**config.mk**
```make
export PLATFORM = ihp-sg13g2
export DESIGN_NAME = tm1638_display_arbiter
export DESIGN_NICKNAME = d
export VERILOG_FILES = /design/src/rtl/tm1638_display_arbiter.sv
export SDC_FILE = /design/constraint.sdc
export NUM_CORES = 1
export LEC_CHECK = 0
export BUFFER_PORTS_ARGS = -buffer_cell sg13g2_buf_4
export CORE_UTILIZATION = 35
export DETAILED_ROUTE_END_ITERATION = 8
export PLACE_DENSITY_LB_ADDON = 0.08
export SETUP_SLACK_MARGIN = 0.3
export SKIP_LAST_GASP = 1
export SLEW_MARGIN = 10
export SYNTH_ARGS = -nofsm -noshare
export SYNTH_HDL_FRONTEND = slang
export SYNTH_SLANG_ARGS = --single-unit
```
**constraint.sdc**
```tcl
create_clock -name i_Clk -period 3 [get_ports i_Clk]
set_input_delay 0.75 -clock i_Clk [delete_from_list [all_inputs] [get_ports i_Clk]]
set_output_delay 0.75 -clock i_Clk [all_outputs]
set_load 0.1 [all_outputs]
```
**src/rtl/tm1638_display_arbiter.sv**
```systemverilog
// Round-robin arbiter sharing one TM1638 driver between NUM_SOURCES frame producers.
// Latency: frame captured at edge E is issued at E+1 at the earliest; o_Valid is a 1-cycle strobe.
// Backpressure: one buffered frame per source (latest wins); issue waits for i_Busy low, busy-rise timeout.
module tm1638_display_arbiter #(
    parameter int NUM_SOURCES  = 2,
    parameter int BUSY_TIMEOUT = 15,
    localparam int GW = (NUM_SOURCES > 2) ? $clog2(NUM_SOURCES) : 1
) (
    input  logic                                 i_Clk,
    input  logic                                 i_Rst,
    input  logic [NUM_SOURCES-1:0][7:0][7:0]     i_Segments,
    input  logic [NUM_SOURCES-1:0][7:0]          i_Leds,
    input  logic [NUM_SOURCES-1:0]               i_Valid,
    input  logic                                 i_Busy,
    output logic [7:0][7:0]                      o_Segments,
    output logic [7:0]                           o_Leds,
    output logic                                 o_Valid,
    output logic [GW-1:0]                        o_Grant,
    output logic [NUM_SOURCES-1:0]               o_Pending,
    output logic [NUM_SOURCES-1:0]               o_Overwrite,
    output logic                                 o_Timeout
);

    typedef enum logic [1:0] {S_IDLE, S_ISSUE, S_WAIT_BUSY, S_WAIT_DONE} state_t;

    state_t                             state, state_nxt;
    logic [7:0]                         cnt, cnt_nxt;
    logic [GW-1:0]                      r_Last;
    logic [GW-1:0]                      win;
    logic                               issue;
    logic                               tout_nxt;
    logic [NUM_SOURCES-1:0]             gnt;
    logic [NUM_SOURCES-1:0][7:0][7:0]   seg_buf;
    logic [NUM_SOURCES-1:0][7:0]        led_buf;

    // First pending source after r_Last, wrapping; the i=NUM_SOURCES pass covers r_Last itself.
    function automatic logic [GW-1:0] rr_pick(input logic [NUM_SOURCES-1:0] req,
                                              input logic [GW-1:0]          last);
        logic [GW-1:0] w;
        int            idx;
        w = last;
        for (int i = NUM_SOURCES; i >= 1; i--) begin
            idx = int'(last) + i;
            if (idx >= NUM_SOURCES) idx = idx - NUM_SOURCES;
            if (req[idx[GW-1:0]]) w = idx[GW-1:0];
        end
        return w;
    endfunction

    assign win     = rr_pick(o_Pending, r_Last);
    assign o_Valid = (state == S_ISSUE);

    always_comb begin
        state_nxt = state;
        cnt_nxt   = cnt;
        issue     = 1'b0;
        tout_nxt  = 1'b0;
        case (state)
            S_IDLE: begin
                if (|o_Pending && !i_Busy) begin
                    issue     = 1'b1;
                    state_nxt = S_ISSUE;
                end
            end
            S_ISSUE: begin
                cnt_nxt   = '0;
                state_nxt = S_WAIT_BUSY;
            end
            S_WAIT_BUSY: begin
                if (i_Busy) begin
                    state_nxt = S_WAIT_DONE;
                end else begin
                    cnt_nxt = cnt + 8'd1;
                    if (cnt_nxt == 8'(BUSY_TIMEOUT)) begin
                        tout_nxt  = 1'b1;
                        state_nxt = S_IDLE;
                    end
                end
            end
            S_WAIT_DONE: begin
                if (!i_Busy) state_nxt = S_IDLE;
            end
            default: state_nxt = S_IDLE;
        endcase
    end

    always_comb begin
        gnt = '0;
        for (int k = 0; k < NUM_SOURCES; k++)
            gnt[k] = issue && (win == GW'(k));
    end

    always_ff @(posedge i_Clk) begin
        if (i_Rst) begin
            state       <= S_IDLE;
            cnt         <= '0;
            r_Last      <= GW'(NUM_SOURCES - 1);
            o_Segments  <= '0;
            o_Leds      <= '0;
            o_Grant     <= '0;
            o_Pending   <= '0;
            o_Overwrite <= '0;
            o_Timeout   <= 1'b0;
            seg_buf     <= '0;
            led_buf     <= '0;
        end else begin
            state       <= state_nxt;
            cnt         <= cnt_nxt;
            o_Timeout   <= tout_nxt;
            // A capture on the granting edge re-pends without counting as an overwrite.
            o_Pending   <= (o_Pending & ~gnt) | i_Valid;
            o_Overwrite <= i_Valid & o_Pending & ~gnt;
            for (int k = 0; k < NUM_SOURCES; k++) begin
                if (i_Valid[k]) begin
                    seg_buf[k] <= i_Segments[k];
                    led_buf[k] <= i_Leds[k];
                end
            end
            if (issue) begin
                o_Segments <= seg_buf[win];
                o_Leds     <= led_buf[win];
                o_Grant    <= win;
                r_Last     <= win;
            end
        end
    end

endmodule
```
**ihp-sg13g2_excerpts/config.mk**
```make
# From ihp-sg13g2/config.mk (excerpt)
# The design's config.mk overrides what is set with ?=.
export DONT_USE_CELLS += \
sg13g2_lgcp_1 \
sg13g2_sighold \
sg13g2_slgcp_1 \
sg13g2_dfrbp_2
export MIN_ROUTING_LAYER    ?= Metal2
export MAX_ROUTING_LAYER    ?= Metal5
```
**ihp-sg13g2_excerpts/tech.lef**
```lef
# From ihp-sg13g2/lef/sg13g2_tech.lef (excerpt)
LAYER Metal2
  TYPE ROUTING ;
  DIRECTION VERTICAL ;
  PITCH 0.48 ;
  WIDTH 0.20 ;
END Metal2
LAYER Metal3
  TYPE ROUTING ;
  DIRECTION HORIZONTAL ;
  PITCH 0.42 ;
  WIDTH 0.20 ;
END Metal3
LAYER Metal4
  TYPE ROUTING ;
  DIRECTION VERTICAL ;
  PITCH 0.48 ;
  WIDTH 0.20 ;
END Metal4
LAYER Metal5
  TYPE ROUTING ;
  DIRECTION HORIZONTAL ;
  PITCH 0.42 ;
  WIDTH 0.20 ;
END Metal5
# From ihp-sg13g2/lef/sg13g2_stdcell.lef (excerpt)
SITE CoreSite
  CLASS CORE ;
  SIZE 0.48 BY 3.78 ;
END CoreSite
```
**ihp-sg13g2_excerpts/setRC.tcl**
```tcl
# From ihp-sg13g2/setRC.tcl (excerpt)
# Resistance in kohm and capacitance in pF, per um of wire. Final timing uses extracted values instead.
set_layer_rc -layer Metal2 -resistance 2.53519E-03 -capacitance 1.69121E-04
set_layer_rc -layer Metal3 -resistance 1.54329E-03 -capacitance 1.82832E-04
set_layer_rc -layer Metal4 -resistance 6.31424E-04 -capacitance 1.66454E-04
set_layer_rc -layer Metal5 -resistance 6.84051E-04 -capacitance 8.57431E-05
set_wire_rc -signal -resistance 2.07259E-03 -capacitance 1.73072E-04
set_wire_rc -clock -resistance 2.48603E-03 -capacitance 1.44812E-04
```
**ihp-sg13g2_excerpts/cells.lib**
```liberty
/* An excerpt, not the whole library; the values are those that the flow read. Cells: for some kinds
   of gate, the type with the most total area after synthesis (run 1). Some cells of the worst setup
   path after synthesis (run 1) are included. Delay tables are given for some arcs of that path.
   Where several tables fit an arc's edges, the slowest sets its delay; tables that set no delay on
   this path are left out. The other tables are samples, cut to their first index points. Everything
   else is left out. */
/* ihp-sg13g2/lib/sg13g2_stdcell_typ_1p20V_25C.lib */
library (sg13g2_stdcell_typ_1p20V_25C) {
  delay_model : table_lookup;
  capacitive_load_unit (1,pf);
  leakage_power_unit : "1pW";
  time_unit : "1ns";
  voltage_unit : "1V";
  input_threshold_pct_fall : 50;
  input_threshold_pct_rise : 50;
  nom_temperature : 25;
  nom_voltage : 1.2;
  output_threshold_pct_fall : 50;
  output_threshold_pct_rise : 50;
  slew_lower_threshold_pct_fall : 20;
  slew_lower_threshold_pct_rise : 20;
  slew_upper_threshold_pct_fall : 80;
  slew_upper_threshold_pct_rise : 80;
  operating_conditions (sg13g2_stdcell_typ_1p20V_25C) {
    process : 1;
    temperature : 25;
    voltage : 1.2;
  }
  lu_table_template (TIMING_DELAY_7x7ds1) {
    variable_1 : input_net_transition;
    variable_2 : total_output_net_capacitance;
  }
  power_lut_template (passive_POWER_7x1ds1) {
    variable_1 : input_transition_time;
  }
  cell (sg13g2_a21oi_1) {
    area : 9.072;
    cell_leakage_power : 114.477;
    pin (Y) {
      direction : "output";
      function : "!((A1*A2)+B1)";
    }
    pin (A1) {
      direction : "input";
      capacitance : 0.00301392;
    }
    pin (A2) {
      direction : "input";
      capacitance : 0.00304949;
    }
    pin (B1) {
      direction : "input";
      capacitance : 0.00287829;
    }
  }
  cell (sg13g2_a21oi_2) {
    area : 14.5152;
    pin (Y) {
      direction : "output";
      function : "!((A1*A2)+B1)";
      timing () {
        related_pin : "B1";
        timing_sense : negative_unate;
        timing_type : combinational;
        when : "(A1 * !A2)";
        cell_rise (TIMING_DELAY_7x7ds1) {
          index_1 ("0.0186, 0.0966, 0.174, 0.3294, 0.6408, 1.263, 2.5074");
          index_2 ("0.001, 0.0468, 0.078, 0.1296, 0.216, 0.36, 0.6");
          values ( \
            "0.0401992, 0.177198, 0.267732, 0.416975, 0.666553, 1.08196, 1.77466", \
            "0.0660543, 0.212434, 0.303201, 0.452871, 0.702881, 1.11871, 1.81278", \
            "0.0811689, 0.246335, 0.338157, 0.487712, 0.737717, 1.15453, 1.84717", \
            "0.101726, 0.305888, 0.406276, 0.560024, 0.810386, 1.22611, 1.91903", \
            "0.129708, 0.396979, 0.519972, 0.694218, 0.957056, 1.37613, 2.06865", \
            "0.166471, 0.522301, 0.680492, 0.899651, 1.20706, 1.66057, 2.36242", \
            "0.214104, 0.6855, 0.900527, 1.18816, 1.58371, 2.13, 2.91472" \
          );
        }
      }
    }
    pin (A1) {
      direction : "input";
      capacitance : 0.00581304;
    }
    pin (A2) {
      direction : "input";
      capacitance : 0.00608028;
    }
    pin (B1) {
      direction : "input";
      capacitance : 0.00564011;
    }
  }
  cell (sg13g2_buf_8) {
    area : 23.5872;
    pin (X) {
      direction : "output";
      function : "A";
      timing () {
        related_pin : "A";
        timing_sense : positive_unate;
        timing_type : combinational;
        cell_rise (TIMING_DELAY_7x7ds1) {
          index_1 ("0.0186, 0.0966, 0.174, 0.3294, 0.6408, 1.263, 2.5074");
          index_2 ("0.001, 0.1872, 0.312, 0.5184, 0.864, 1.44, 2.4");
          values ( \
            "0.0558704, 0.128711, 0.172578, 0.244419, 0.365035, 0.565099, 0.898737", \
            "0.0936785, 0.167695, 0.211413, 0.283443, 0.403843, 0.604508, 0.938082", \
            "0.118276, 0.194256, 0.23788, 0.309986, 0.430223, 0.630608, 0.964049", \
            "0.153844, 0.234287, 0.277558, 0.348997, 0.468887, 0.668695, 1.00243", \
            "0.202884, 0.292883, 0.335451, 0.406911, 0.526009, 0.725633, 1.05896", \
            "0.269509, 0.377137, 0.419155, 0.489546, 0.608051, 0.806617, 1.13888", \
            "0.359444, 0.487487, 0.536873, 0.606497, 0.725066, 0.923544, 1.25452" \
          );
        }
      }
    }
    pin (A) {
      direction : "input";
      capacitance : 0.00856578;
    }
  }
  cell (sg13g2_dfrbpq_1) {
    area : 48.9888;
    cell_leakage_power : 510.516;
    pin (Q) {
      direction : "output";
      function : "IQ";
    }
    pin (CLK) {
      direction : "input";
      capacitance : 0.00276968;
      internal_power () {
        rise_power (passive_POWER_7x1ds1) {
          index_1 ("0.0186, 0.0966");
          values ( \
            "0.0110468, 0.0106605" \
          );
        }
      }
    }
    pin (D) {
      direction : "input";
      capacitance : 0.00141962;
    }
    pin (RESET_B) {
      direction : "input";
      capacitance : 0.00508666;
    }
    ff (IQ,IQN) {
      clear : "RESET_B'";
      clocked_on : "CLK";
      next_state : "D";
    }
  }
  cell (sg13g2_nand2_1) {
    area : 7.2576;
    cell_leakage_power : 81.2456;
    pin (Y) {
      direction : "output";
      function : "!(A*B)";
    }
    pin (A) {
      direction : "input";
      capacitance : 0.00288593;
    }
    pin (B) {
      direction : "input";
      capacitance : 0.00297812;
    }
  }
  cell (sg13g2_nor3_2) {
    area : 16.3296;
    pin (Y) {
      direction : "output";
      function : "!(A+B+C)";
      timing () {
        related_pin : "C";
        timing_sense : negative_unate;
        timing_type : combinational;
        cell_rise (TIMING_DELAY_7x7ds1) {
          index_1 ("0.0186, 0.0966, 0.174, 0.3294, 0.6408, 1.263, 2.5074");
          index_2 ("0.001, 0.0468, 0.078, 0.1296, 0.216, 0.36, 0.6");
          values ( \
            "0.0462979, 0.253526, 0.390759, 0.617562, 0.997037, 1.62928, 2.68308", \
            "0.0695274, 0.282839, 0.420789, 0.648393, 1.02916, 1.66096, 2.71514", \
            "0.0837911, 0.313448, 0.451341, 0.678827, 1.05892, 1.69223, 2.74592", \
            "0.103388, 0.372808, 0.514885, 0.74282, 1.1224, 1.75539, 2.80949", \
            "0.131708, 0.469908, 0.631673, 0.872589, 1.25616, 1.88833, 2.94145", \
            "0.171893, 0.606864, 0.806901, 1.08925, 1.50625, 2.1514, 3.20189", \
            "0.229713, 0.794729, 1.05377, 1.40776, 1.91268, 2.63493, 3.73142" \
          );
        }
      }
    }
    pin (A) {
      direction : "input";
      capacitance : 0.00575969;
    }
    pin (B) {
      direction : "input";
      capacitance : 0.0057518;
    }
    pin (C) {
      direction : "input";
      capacitance : 0.00557185;
    }
  }
}
```
Use of the excerpt's cells after synthesis (run 1)
Instances and area: dfrbpq_1 (count 233, area of all instances 11414.4 um^2); a21oi_1 (count 287, area of all instances 2603.7 um^2); nand2_1 (count 296, area of all instances 2148.2 um^2); buf_8 (count 10, area of all instances 235.9 um^2); a21oi_2 (count 10, area of all instances 145.2 um^2); nor3_2 (count 2, area of all instances 32.7 um^2); other types (27) (count 306, area of all instances 3022.8 um^2); total (count 1144, area of all instances 19602.8 um^2).

Slew, load and delay along the worst setup path after synthesis (run 1)
No wires, ideal clock.

Path kind: input-to-reg. Input arrival: 0.7500 ns.

Arcs: nor3_2 (pins C to Y, transitions fall to rise, input slew 0.0000 ns, load 0.0059 pF, arc delay 0.0626 ns, output arrival 0.8126 ns); nor2b_2 (pins B_N to Y, transitions rise to rise, input slew 0.0736 ns, load 0.0087 pF, arc delay 0.1282 ns, output arrival 0.9408 ns); buf_8 (pins A to X, transitions rise to rise, input slew 0.0686 ns, load 0.0250 pF, arc delay 0.0896 ns, output arrival 1.0304 ns); buf_16 (pins A to X, transitions rise to rise, input slew 0.0282 ns, load 0.1043 pF, arc delay 0.0811 ns, output arrival 1.1116 ns); buf_16 (pins A to X, transitions rise to rise, input slew 0.0400 ns, load 0.0364 pF, arc delay 0.0733 ns, output arrival 1.1849 ns); o21ai_1 (pins A2 to Y, transitions rise to fall, input slew 0.0240 ns, load 0.0055 pF, arc delay 0.0600 ns, output arrival 1.2449 ns); a21oi_2 (pins B1 to Y, transitions fall to rise, input slew 0.1005 ns, load 0.0014 pF, arc delay 0.0681 ns, output arrival 1.3131 ns).

Arrival time: 1.3131 ns. Data required time: 2.8757 ns. Path slack: 1.5627 ns.

==> results of run 1 <==
## Yosys cell counts, types with 3 or more instances
library cell / instances
buf_2: 36
buf_8: 10
nor3_1: 5
buf_16: 7
and2_1: 5
dfrbpq_1: 233
buf_1: 50
a21oi_2: 10
inv_1: 7
nand2_1: 296
a21oi_1: 287
nand4_1: 7
nand3_1: 77
o21ai_1: 77
buf_4: 5
nand2b_1: 3
nor2_1: 5
## worst min-delay path, cell delays in order, from the launching register on
cell	delay, ps
dfrbpq_1	180
nand3_1	40
a21oi_1	50
## where the power goes
part / internal [uW] / switching, uW
Clock: 1820 / 944
Combinational: 298 / 668
Sequential: 4440 / 83.7
Total: 6560 / 1700
## cell families after synthesis
logic type | after synthesis
AOI/OAI and AO/OA | 376
xor gates and xnor gates | 2
buffers and inverters | 115
DFF | 233
muxes | 2
other | 1
and+or+nand+nor | 415
## routing by layer
metal / wire [um] / global-route usage (%)
Metal2: 25100 / 20.0
Metal3: 22000 / 14.2
Metal4: 466 / 0.0815
Metal5: 7 / 0
## sequential cells by signal (all words and copies together), names as in the netlist
| name | cells |
|---|---|
| seg_buf | 128 |
| o_Leds | 8 |
| o_Pending | 2 |
| o_Timeout | 1 |
| o_Overwrite | 2 |
| r_Last | 1 |
| o_Grant | 1 |
| o_Segments | 64 |
| state | 2 |
| cnt | 8 |
| led_buf | 16 |
## cell type report
| class | instances | area, um2 |
|---|---|---|
| inverters | 7 | 38.1 |
| clock buffers | 42 | 1710 |
| clock inverters | 1 | 5.44 |
| tie cells | 233 | 1690 |
| repair buffers | 369 | 4330 |
| flip-flops and latches | 233 | 11400 |
| fillers | 3335 | 29300 |
| multi-input cells | 795 | 6830 |
## stage by stage
stage | hold slack (ps) | total power (uW)
final | 294 | 8260
after global routing | 302 | 8500
after CTS | 289 | 8300
after detailed placement | 284 | 5540
after global placement | 282 | 5530
after floorplan | 273 | 5200
## worst paths after layout
check / to / slack, ps / cells after the start
max: o_Valid / 1250 / 3
min: o_Segments[48]$_SDFFE_PP0P_ / 290 / 2
max reg2reg: o_Segments[20]$_SDFFE_PP0P_ / 1390 / 7
min reg2reg: o_Segments[48]$_SDFFE_PP0P_ / 290 / 2
==> impl_metrics.toml, run 1 <==
[sta]
worst_slew_pin_slew_ps = 269
min_period_ps = 1750
finalMaxSlewViolations = 0
drv_fanout = 0
fin_skew_ps = 6.30
rsz0062_at_grt = "false"
setup_viol = 0
min_period_over_period_pct = 58.2
setup_tns_ps = 0
relSlewSlack_pct = 89.3
timing.fmax_mhz = 573
layout_setup_ws_ps = 1250
hold_viol = 0

[worst_hold_path]
hold_class = "register to register"
hp-start = "seg_buf[48]$_SDFFE_PP0P_"

[cts]
clkSinkCount = 233
clk_pin_slew_ps = 30
cts.repair.resized = 0
cts_root_buffer = "buf_8"
clock_path_buffers = 3
postCtsSetupBuffers = 0
cts.htree.levels = 3
clock_latency_ps = 290
ctsHoldBuffers = 0
cts-buffers-inserted = 39
cts_tree = "built"

[run]
cap_violations = 0

[power]
peakVddDrop_mv = 8.54
powerDensity_nw_per_um2 = 317
p_leak_uw = 1.98

[synthesis]
synth_cell_types = 33
synth_top_area_share_pct = 58.2
synth_area_um2 = 19600
synthXorXnorAreaFrac_pct = 0.148
synthMuxAreaShare_pct = 0.185
synth_comb_area_leader = "compound AO/OA/AOI/OAI gates"
synth_top_flop_cell = "dfrbpq_1"
synth-simple-area-share_pct = 16.8
seq_area_frac_synth_pct = 58.2
synth_cells = 1144
synth-seq-cells = 233
synth_compound_area_share_pct = 17.7
yosysWarnings = 1
synthTopCellsByArea = "dfrbpq_1 58%, a21oi_1 13%, nand2_1 11%"
synth_top_area_cell = "dfrbpq_1"
synth_area_per_cell_um2 = 17.1

[grt]
grt_max_degree = 9
grt_pass1_wl_um = 71700
antenna_found_initial = 0
grt_pass1_vias = 10000
track_usage_pct = 8.42
overflow = 0

[route]
drtPass1Iterations = 4
vias_per_cell = 5.40
ant_nets = 0
vias = 9074
drc = 0
drt_iter0_markers = 391
routed_wl_um = 47600
wl_per_cell_um = 28.3

[floorplan]
fp.dieW_um = 272
core_area_um2 = 55300
start_util_pct = 35.4
rows = 62
io_pins = 228
die-area_um2 = 73800
die_y_um = 272
nWellTaps = 0

[setup_path]
worstSetupEndpointType = "primary output"
cp-start-kind = "register"
path_buf_inv = 2
crit_fanout = 7
critical_path.cell_chain = "buf_1 -> nor2b_2 -> buf_4"
r2r-start = "o_Pending[0]$_SDFF_PP0_"
max_stage_delay_ps = 210
required_ps = 2250
cp_slowest_cell = "dfrbpq_1"
crit_family = "buffers and inverters"
critPathLaunch = "state[1]$_SDFFE_PP0P_"
arrival_ps = 1000
crit_type = "register to primary output"

[cells_and_area]
area_growth_pct = 32.7
final_util_pct = 47.0
final_common_cell = "nand2_1"
fin_area_um2 = 26000
layout_common_cells = "296 x nand2_1, 287 x a21oi_1, 233 x dfrbpq_1, 233 x tiehi, 227 x buf_4"
finalNetCount = 1827
fin_cells = 1680
insertedDiodeCount = 0
final_layout_size_suffix_gt1_share_pct = 17.0

[placement]
portBuffers = 227
dp_slack_ps = 1030
postPlaceCellArea_um2 = 24300
hpwl_um = 37800
routabilityCongestion = 0.516
place_inst = 1637

[run_status]
run_status = "finished, final reports clean"
No activity file was read; power rests on OpenSTA's default activity.
==> inputs of run 2 (changes only) <==
- ABC_AREA: not set -> 1
- clock period: 3 -> 1.6 ns (I/O delays scaled with it)
==> run 2 against run 1 <==
Net effect: cell area decreased by 0.91%; wire length decreased by 11%; total power increased by 92%; synthesized cell count decreased by 8.0%; clock power increased by 87%; clock skew increased by 0.59 ps; critical path depth increased by 5; worst hold slack got worse by 16 ps; flip-flop and latch count unchanged; global-route usage decreased by 0.46 points; critical path type is now register to register; highest routed layer is now Metal4.
==> impl_metrics.toml, run 2 <==
[setup_path]
required_ps = 1770
critical_path.cell_chain = "nor4_2 -> buf_1 -> nand2_2 -> buf_8 -> buf_1 -> nor2_1 -> a221oi_1 -> nor2_1"
worstSetupEndpointType = "register"
crit_family = "simple AND/OR/NAND/NOR gates"
crit_fanout = 8
max_stage_delay_ps = 220
arrival_ps = 1360
cp-start-kind = "register"
path_buf_inv = 3
cp_slowest_cell = "nor4_2"
crit_type = "register to register"

[route]
drc = 0
routed_wl_um = 42500
ant_nets = 0
vias_per_cell = 5.20
wl_per_cell_um = 26.1
vias = 8438
drtPass1Iterations = 4
drt_iter0_markers = 311

[cells_and_area]
fillers = 3019
finalNetCount = 1771
layout_common_cells = "240 x buf_4, 233 x tiehi, 228 x dfrbpq_1"
insertedDiodeCount = 0
area_growth_pct = 40.3
largest_register_ffs = 128
reg_top3 = "seg_buf x128, o_Segments x64, led_buf x16"
final_common_cell = "buf_4"
final_util_pct = 49.7
top_register = "seg_buf"
final_layout_size_suffix_gt1_share_pct = 20.6

[cts]
cts_tree = "built"
ctsHoldBuffers = 0
cts.htree.levels = 3
clk_pin_slew_ps = 30
cts-buffers-inserted = 39
clock_path_buffers = 3
clkSinkCount = 233
clock_latency_ps = 290
cts_root_buffer = "buf_8"

[worst_hold_path]
hold_class = "input pin to register"

[synthesis]
synth_area_um2 = 18400
synth_top_area_share_pct = 62.1
synth.cells.most_frequent = "233 x dfrbpq_1, 183 x a21oi_1, 157 x inv_1"
synth.most_common_cell = "dfrbpq_1"
synth_top_flop_cell = "dfrbpq_1"
synth_cells = 1052
synthTopCellsByArea = "dfrbpq_1 62%, a21oi_1 9.0%, o21ai_1 7.6%"
synth_top_area_cell = "dfrbpq_1"
synth_area_per_cell_um2 = 17.5
yosysWarnings = 1
synth-seq-cells = 233
synth_cell_types = 25
seq_area_frac_synth_pct = 62.1

[grt]
antenna_found_initial = 0
track_usage_pct = 7.96
grt_pass1_wl_um = 64200
grt_max_degree = 9
grt_pass1_vias = 9161
overflow = 0

[floorplan]
start_util_pct = 35.5
io_pins = 228
core_area_um2 = 51800
nWellTaps = 0
die_y_um = 264
fp.dieW_um = 264
die-area_um2 = 69800
rows = 60

[sta]
setup_tns_ps = 0
min_period_ps = 1200
min_period_over_period_pct = 74.7
setup_viol = 0
worst_slew_pin_slew_ps = 216
timing.fmax_mhz = 837
rsz0062_at_grt = "true"
fin_skew_ps = 6.88
hold_viol = 0
drv_fanout = 0
relSlewSlack_pct = 91.4
finalMaxSlewViolations = 0

[power]
powerDensity_nw_per_um2 = 616
p_leak_uw = 1.79
peakVddDrop_mv = 7.65

[placement]
routabilityCongestion = 0.542
portBuffers = 227
hpwl_um = 34200

[run_status]
run_status = "finished, final reports clean"

[run]
cap_violations = 0
-- run 2: timing repair --
action | CTS | global route
setup buffers | 1 | 10
endpoints found under the setup margin | 27 | 80
pin swaps | 2 | 3
gates resized for setup | 3 | 27
cloned | 0 | 0
-- run 2: path summary, 6_finish.rpt --
path / startpoint / endpoint / slack (ps) / cells past startpoint
hold / removal: i_Leds[7] / led_buf[7]$_SDFFE_PP0P_ / 280 / 3
hold reg to reg: seg_buf[1]$_SDFFE_PP0P_ / seg_buf[1]$_SDFFE_PP0P_ / 290 / 2
setup / recovery: state[0]$_SDFFE_PP0P_ / o_Segments[10]$_SDFFE_PP0P_ / 400 / 8
setup reg to reg: state[0]$_SDFFE_PP0P_ / o_Segments[10]$_SDFFE_PP0P_ / 400 / 8
-- run 2: cell type report --
class | instances | area [um2] | share of cell area, %
Clock inverter | 1 | 5.44 | 0.0211
Tie cell | 233 | 1690 | 6.56
Multi-Input combinational cell | 578 | 5390 | 20.9
Inverter | 158 | 865 | 3.36
Clock buffer | 42 | 1710 | 6.63
Sequential cell | 233 | 11400 | 44.3
Timing Repair Buffer | 379 | 4690 | 18.2
-- run 2: power breakdown --
group | switching (uW) | internal [uW]
combinational | 1370 | 767
sequential | 183 | 8410
clock | 1740 | 3410
-- run 2: cell families after synthesis --
group	Yosys count	share of synthesized area, %
compound gates	411	21.9
buf+inv	240	8.57
flops	233	62.1
simple gates	165	7.22
xor+xnor	2	0.158
other cells	1	0.0395
-- run 2: metal layers --
layer	part of all wire, %	wire length [um]	track usage, %	up-vias
Metal2	53	22400	19.0	3709
Metal4	1.1	486	0	0
Metal5	0	0	0	-
Metal3	46	19600	13.3	69
Metal1	-	-	-	4660
-- run 2: worst reg2reg max path, delay by kind of cell (launching register included) --
kind | cells | stage delay (ps)
compound gates | 1 | 50
simple gates | 4 | 450
buf+inv | 3 | 370
flops | 1 | 210
-- run 2: through the flow --
step / hold WS, ps / total power, uW / worst slack (ps) / instance area, um2 / cells
4_1_cts: 245 / 15900 / 302 / 25600 / 1614
3_3_place_gp: 286 / 10700 / 79.5 / 23900 / 1570
6_report: 278 / 15900 / 405 / 25800 / 1624
3_5_place_dp: 290 / 10700 / 53.5 / 23900 / 1570
5_1_grt: 242 / 16400 / 275 / 25800 / 1624
2_1_floorplan: 273 / 9890 / 351 / 20100 / 1284
==> inputs of run 3 (changes only) <==
- clock period: 1.6 -> 1.22 ns (I/O delays scaled with it)
==> run 3 against run 2 <==
Net effect: core utilization up 8.9 points; flip-flop and latch count did not move; combinational power up 97%; sequential power grew 33%; global-route usage increased by 0.35 points; sequential share of layout area is 6.3 points lower; clock power is 31% higher; worst setup slack lost 340 ps; critical path depth is the same; count of clock-buffer cells in the layout stayed put; largest cell class unchanged; largest power group unchanged; highest routed layer is now Metal5.
==> impl_metrics.toml, run 3 (synthesis results as in run 2) <==
[run_status]
run_status = "finished, final reports clean"

[power]
clockPowerShare_pct = 30.3
p_sw_uw = 4650
sw_frac_of_total_pct = 20.8
peakVddDrop_mv = 15.2
total_power_uw = 22300
seqPwrFrac_pct = 50.9
p_comb_share_pct = 18.8
powerDensity_nw_per_um2 = 735
p_leak_uw = 1.65
p_int_uw = 17700

[sta]
hold_ws_ps = 176
setup_viol = 0
min_period_ps = 1150
finalMaxSlewViolations = 0
min_period_over_period_pct = 94.6
relSlewSlack_pct = 91.3
fin_skew_ps = 8.15
timing.fmax_mhz = 867
rsz0062_at_grt = "true"
setup_tns_ps = 0
worst_slew_pin_slew_ps = 218
drv_fanout = 0
hold_viol = 0

[floorplan]
die-area_um2 = 69800
start_util_pct = 35.5
die_y_um = 264
io_pins = 228
nWellTaps = 0
rows = 60
core_area_um2 = 51800
fp.dieW_um = 264

[setup_path]
required_ps = 1390
crit_fanout = 8
reg2reg_depth = 8
cp-start-kind = "register"
arrival_ps = 1320
crit_type = "register to register"
worstSetupEndpointType = "register"

[placement]
portBuffers = 227
routabilityCongestion = 0.525
hpwl_um = 34300
postPlaceCellArea_um2 = 24600

[grt]
antenna_found_initial = 0
overflow = 0
grt_max_degree = 9
grt_pass1_wl_um = 67000
track_usage_pct = 8.31
grt_pass1_vias = 9476

[route]
drt_iter0_markers = 410
vias = 8842
dr.max_layer_used = "Metal5"
drtPass1Iterations = 4
wl_per_cell_um = 25.8
metal4_length_um = 699
drc = 0
ant_nets = 0
vias_per_cell = 5.13
drt-metal2-wl_um = 24300
routed_wl_um = 44500
wl_metal3_um = 19400

[cells_and_area]
top_register = "seg_buf"
area_growth_pct = 65.5
register_area_um2 = 11600
multiInputGateArea_um2 = 5660
insertedDiodeCount = 0
layout_common_cells = "233 x tiehi, 168 x a21oi_1, 160 x buf_4"
finalNetCount = 1872
final_util_pct = 58.7
final_common_cell = "tiehi"
largest_register_ffs = 128
reg_top3 = "seg_buf x128, o_Segments x64, led_buf x16"
fin_area_um2 = 30400
fillers = 2673
final_layout_size_suffix_gt1_share_pct = 31.1

[cts]
clk_pin_slew_ps = 20
clock_path_buffers = 3
cts-buffers-inserted = 39
ctsHoldBuffers = 0
cts_root_buffer = "buf_8"
cts_tree = "built"
cts.htree.levels = 3
clkSinkCount = 233
clock_latency_ps = 300

[run]
cap_violations = 0

[worst_hold_path]
hold_class = "input pin to register"
hold_path_depth = 3
-- run 3: changes by cell type in the layout (fill, tap and decap cells not counted), moves of 26 or more --
cell / before / now
nand2_1: 46 / 20
dfrbpq_1: 228 / 153
dfrbpq_2: 5 / 80
buf_1: 109 / 151
nand2_2: 9 / 35
buf_16: 33 / 117
buf_8: 19 / 69
buf_4: 240 / 160
-- run 3: per-layer routing --
metal | track usage (%) | up-vias
Metal4 | 0.210 | 2
Metal2 | 20.1 | 3876
Metal3 | 13.5 | 102
Metal1 | - | 4862
Metal5 | 0 | -
-- run 3: critical path, stage by stage (launching register included) --
cell and delay (ps):
dfrbpq_2 180, nor2_2 40, nor4_2 190, inv_2 80, nor2_2 150, buf_8 160, buf_16 90, a221oi_1 70
nor2_1 70
-- run 3: final cells by class --
class	instances	area share, %
Clock buffer	42	5.62
Clock inverter	1	0.0179
Inverter	158	2.97
Timing Repair Buffer	480	29.2
Sequential cell	233	38.0
Multi-Input combinational cell	578	18.6
Tie cell	233	5.56
-- run 3: worst paths after layout --
check,startpoint,to,slack [ps]
hold / removal,i_Segments[43],seg_buf[43]$_SDFFE_PP0P_,180
setup / recovery,o_Pending[1]$_SDFF_PP0_,o_Segments[49]$_SDFFE_PP0P_,70
hold reg to reg,seg_buf[23]$_SDFFE_PP0P_,seg_buf[23]$_SDFFE_PP0P_,300
setup reg to reg,o_Pending[1]$_SDFF_PP0_,o_Segments[49]$_SDFFE_PP0P_,70
-- run 3: power groups by stage --
stage	registers, uW	logic, uW	clock network [uW]
floorplan	11900	1180	0
global placement	11300	2910	0
detailed placement	11300	2930	0
CTS	11400	3970	6870
global route	11400	4460	7130
finish	11400	4200	6760
-- run 3: what timing repair did --
action / in CTS / in global routing
endpoints found under the setup margin: 168 / 172
pin swaps: 19 / 33
setup buffers: 60 / 27
gates cloned: 0 / 0
gates resized for setup: 318 / 60
-- run 3: through the flow --
| step | setup slack, ps | instances |
|---|---|---|
| detailed placement | -130 | 1595 |
| floorplan | 39.9 | 1284 |
| global placement | -118 | 1593 |
| global route | -21.2 | 1725 |
| finish | 66.0 | 1725 |
| CTS | 67.3 | 1698 |
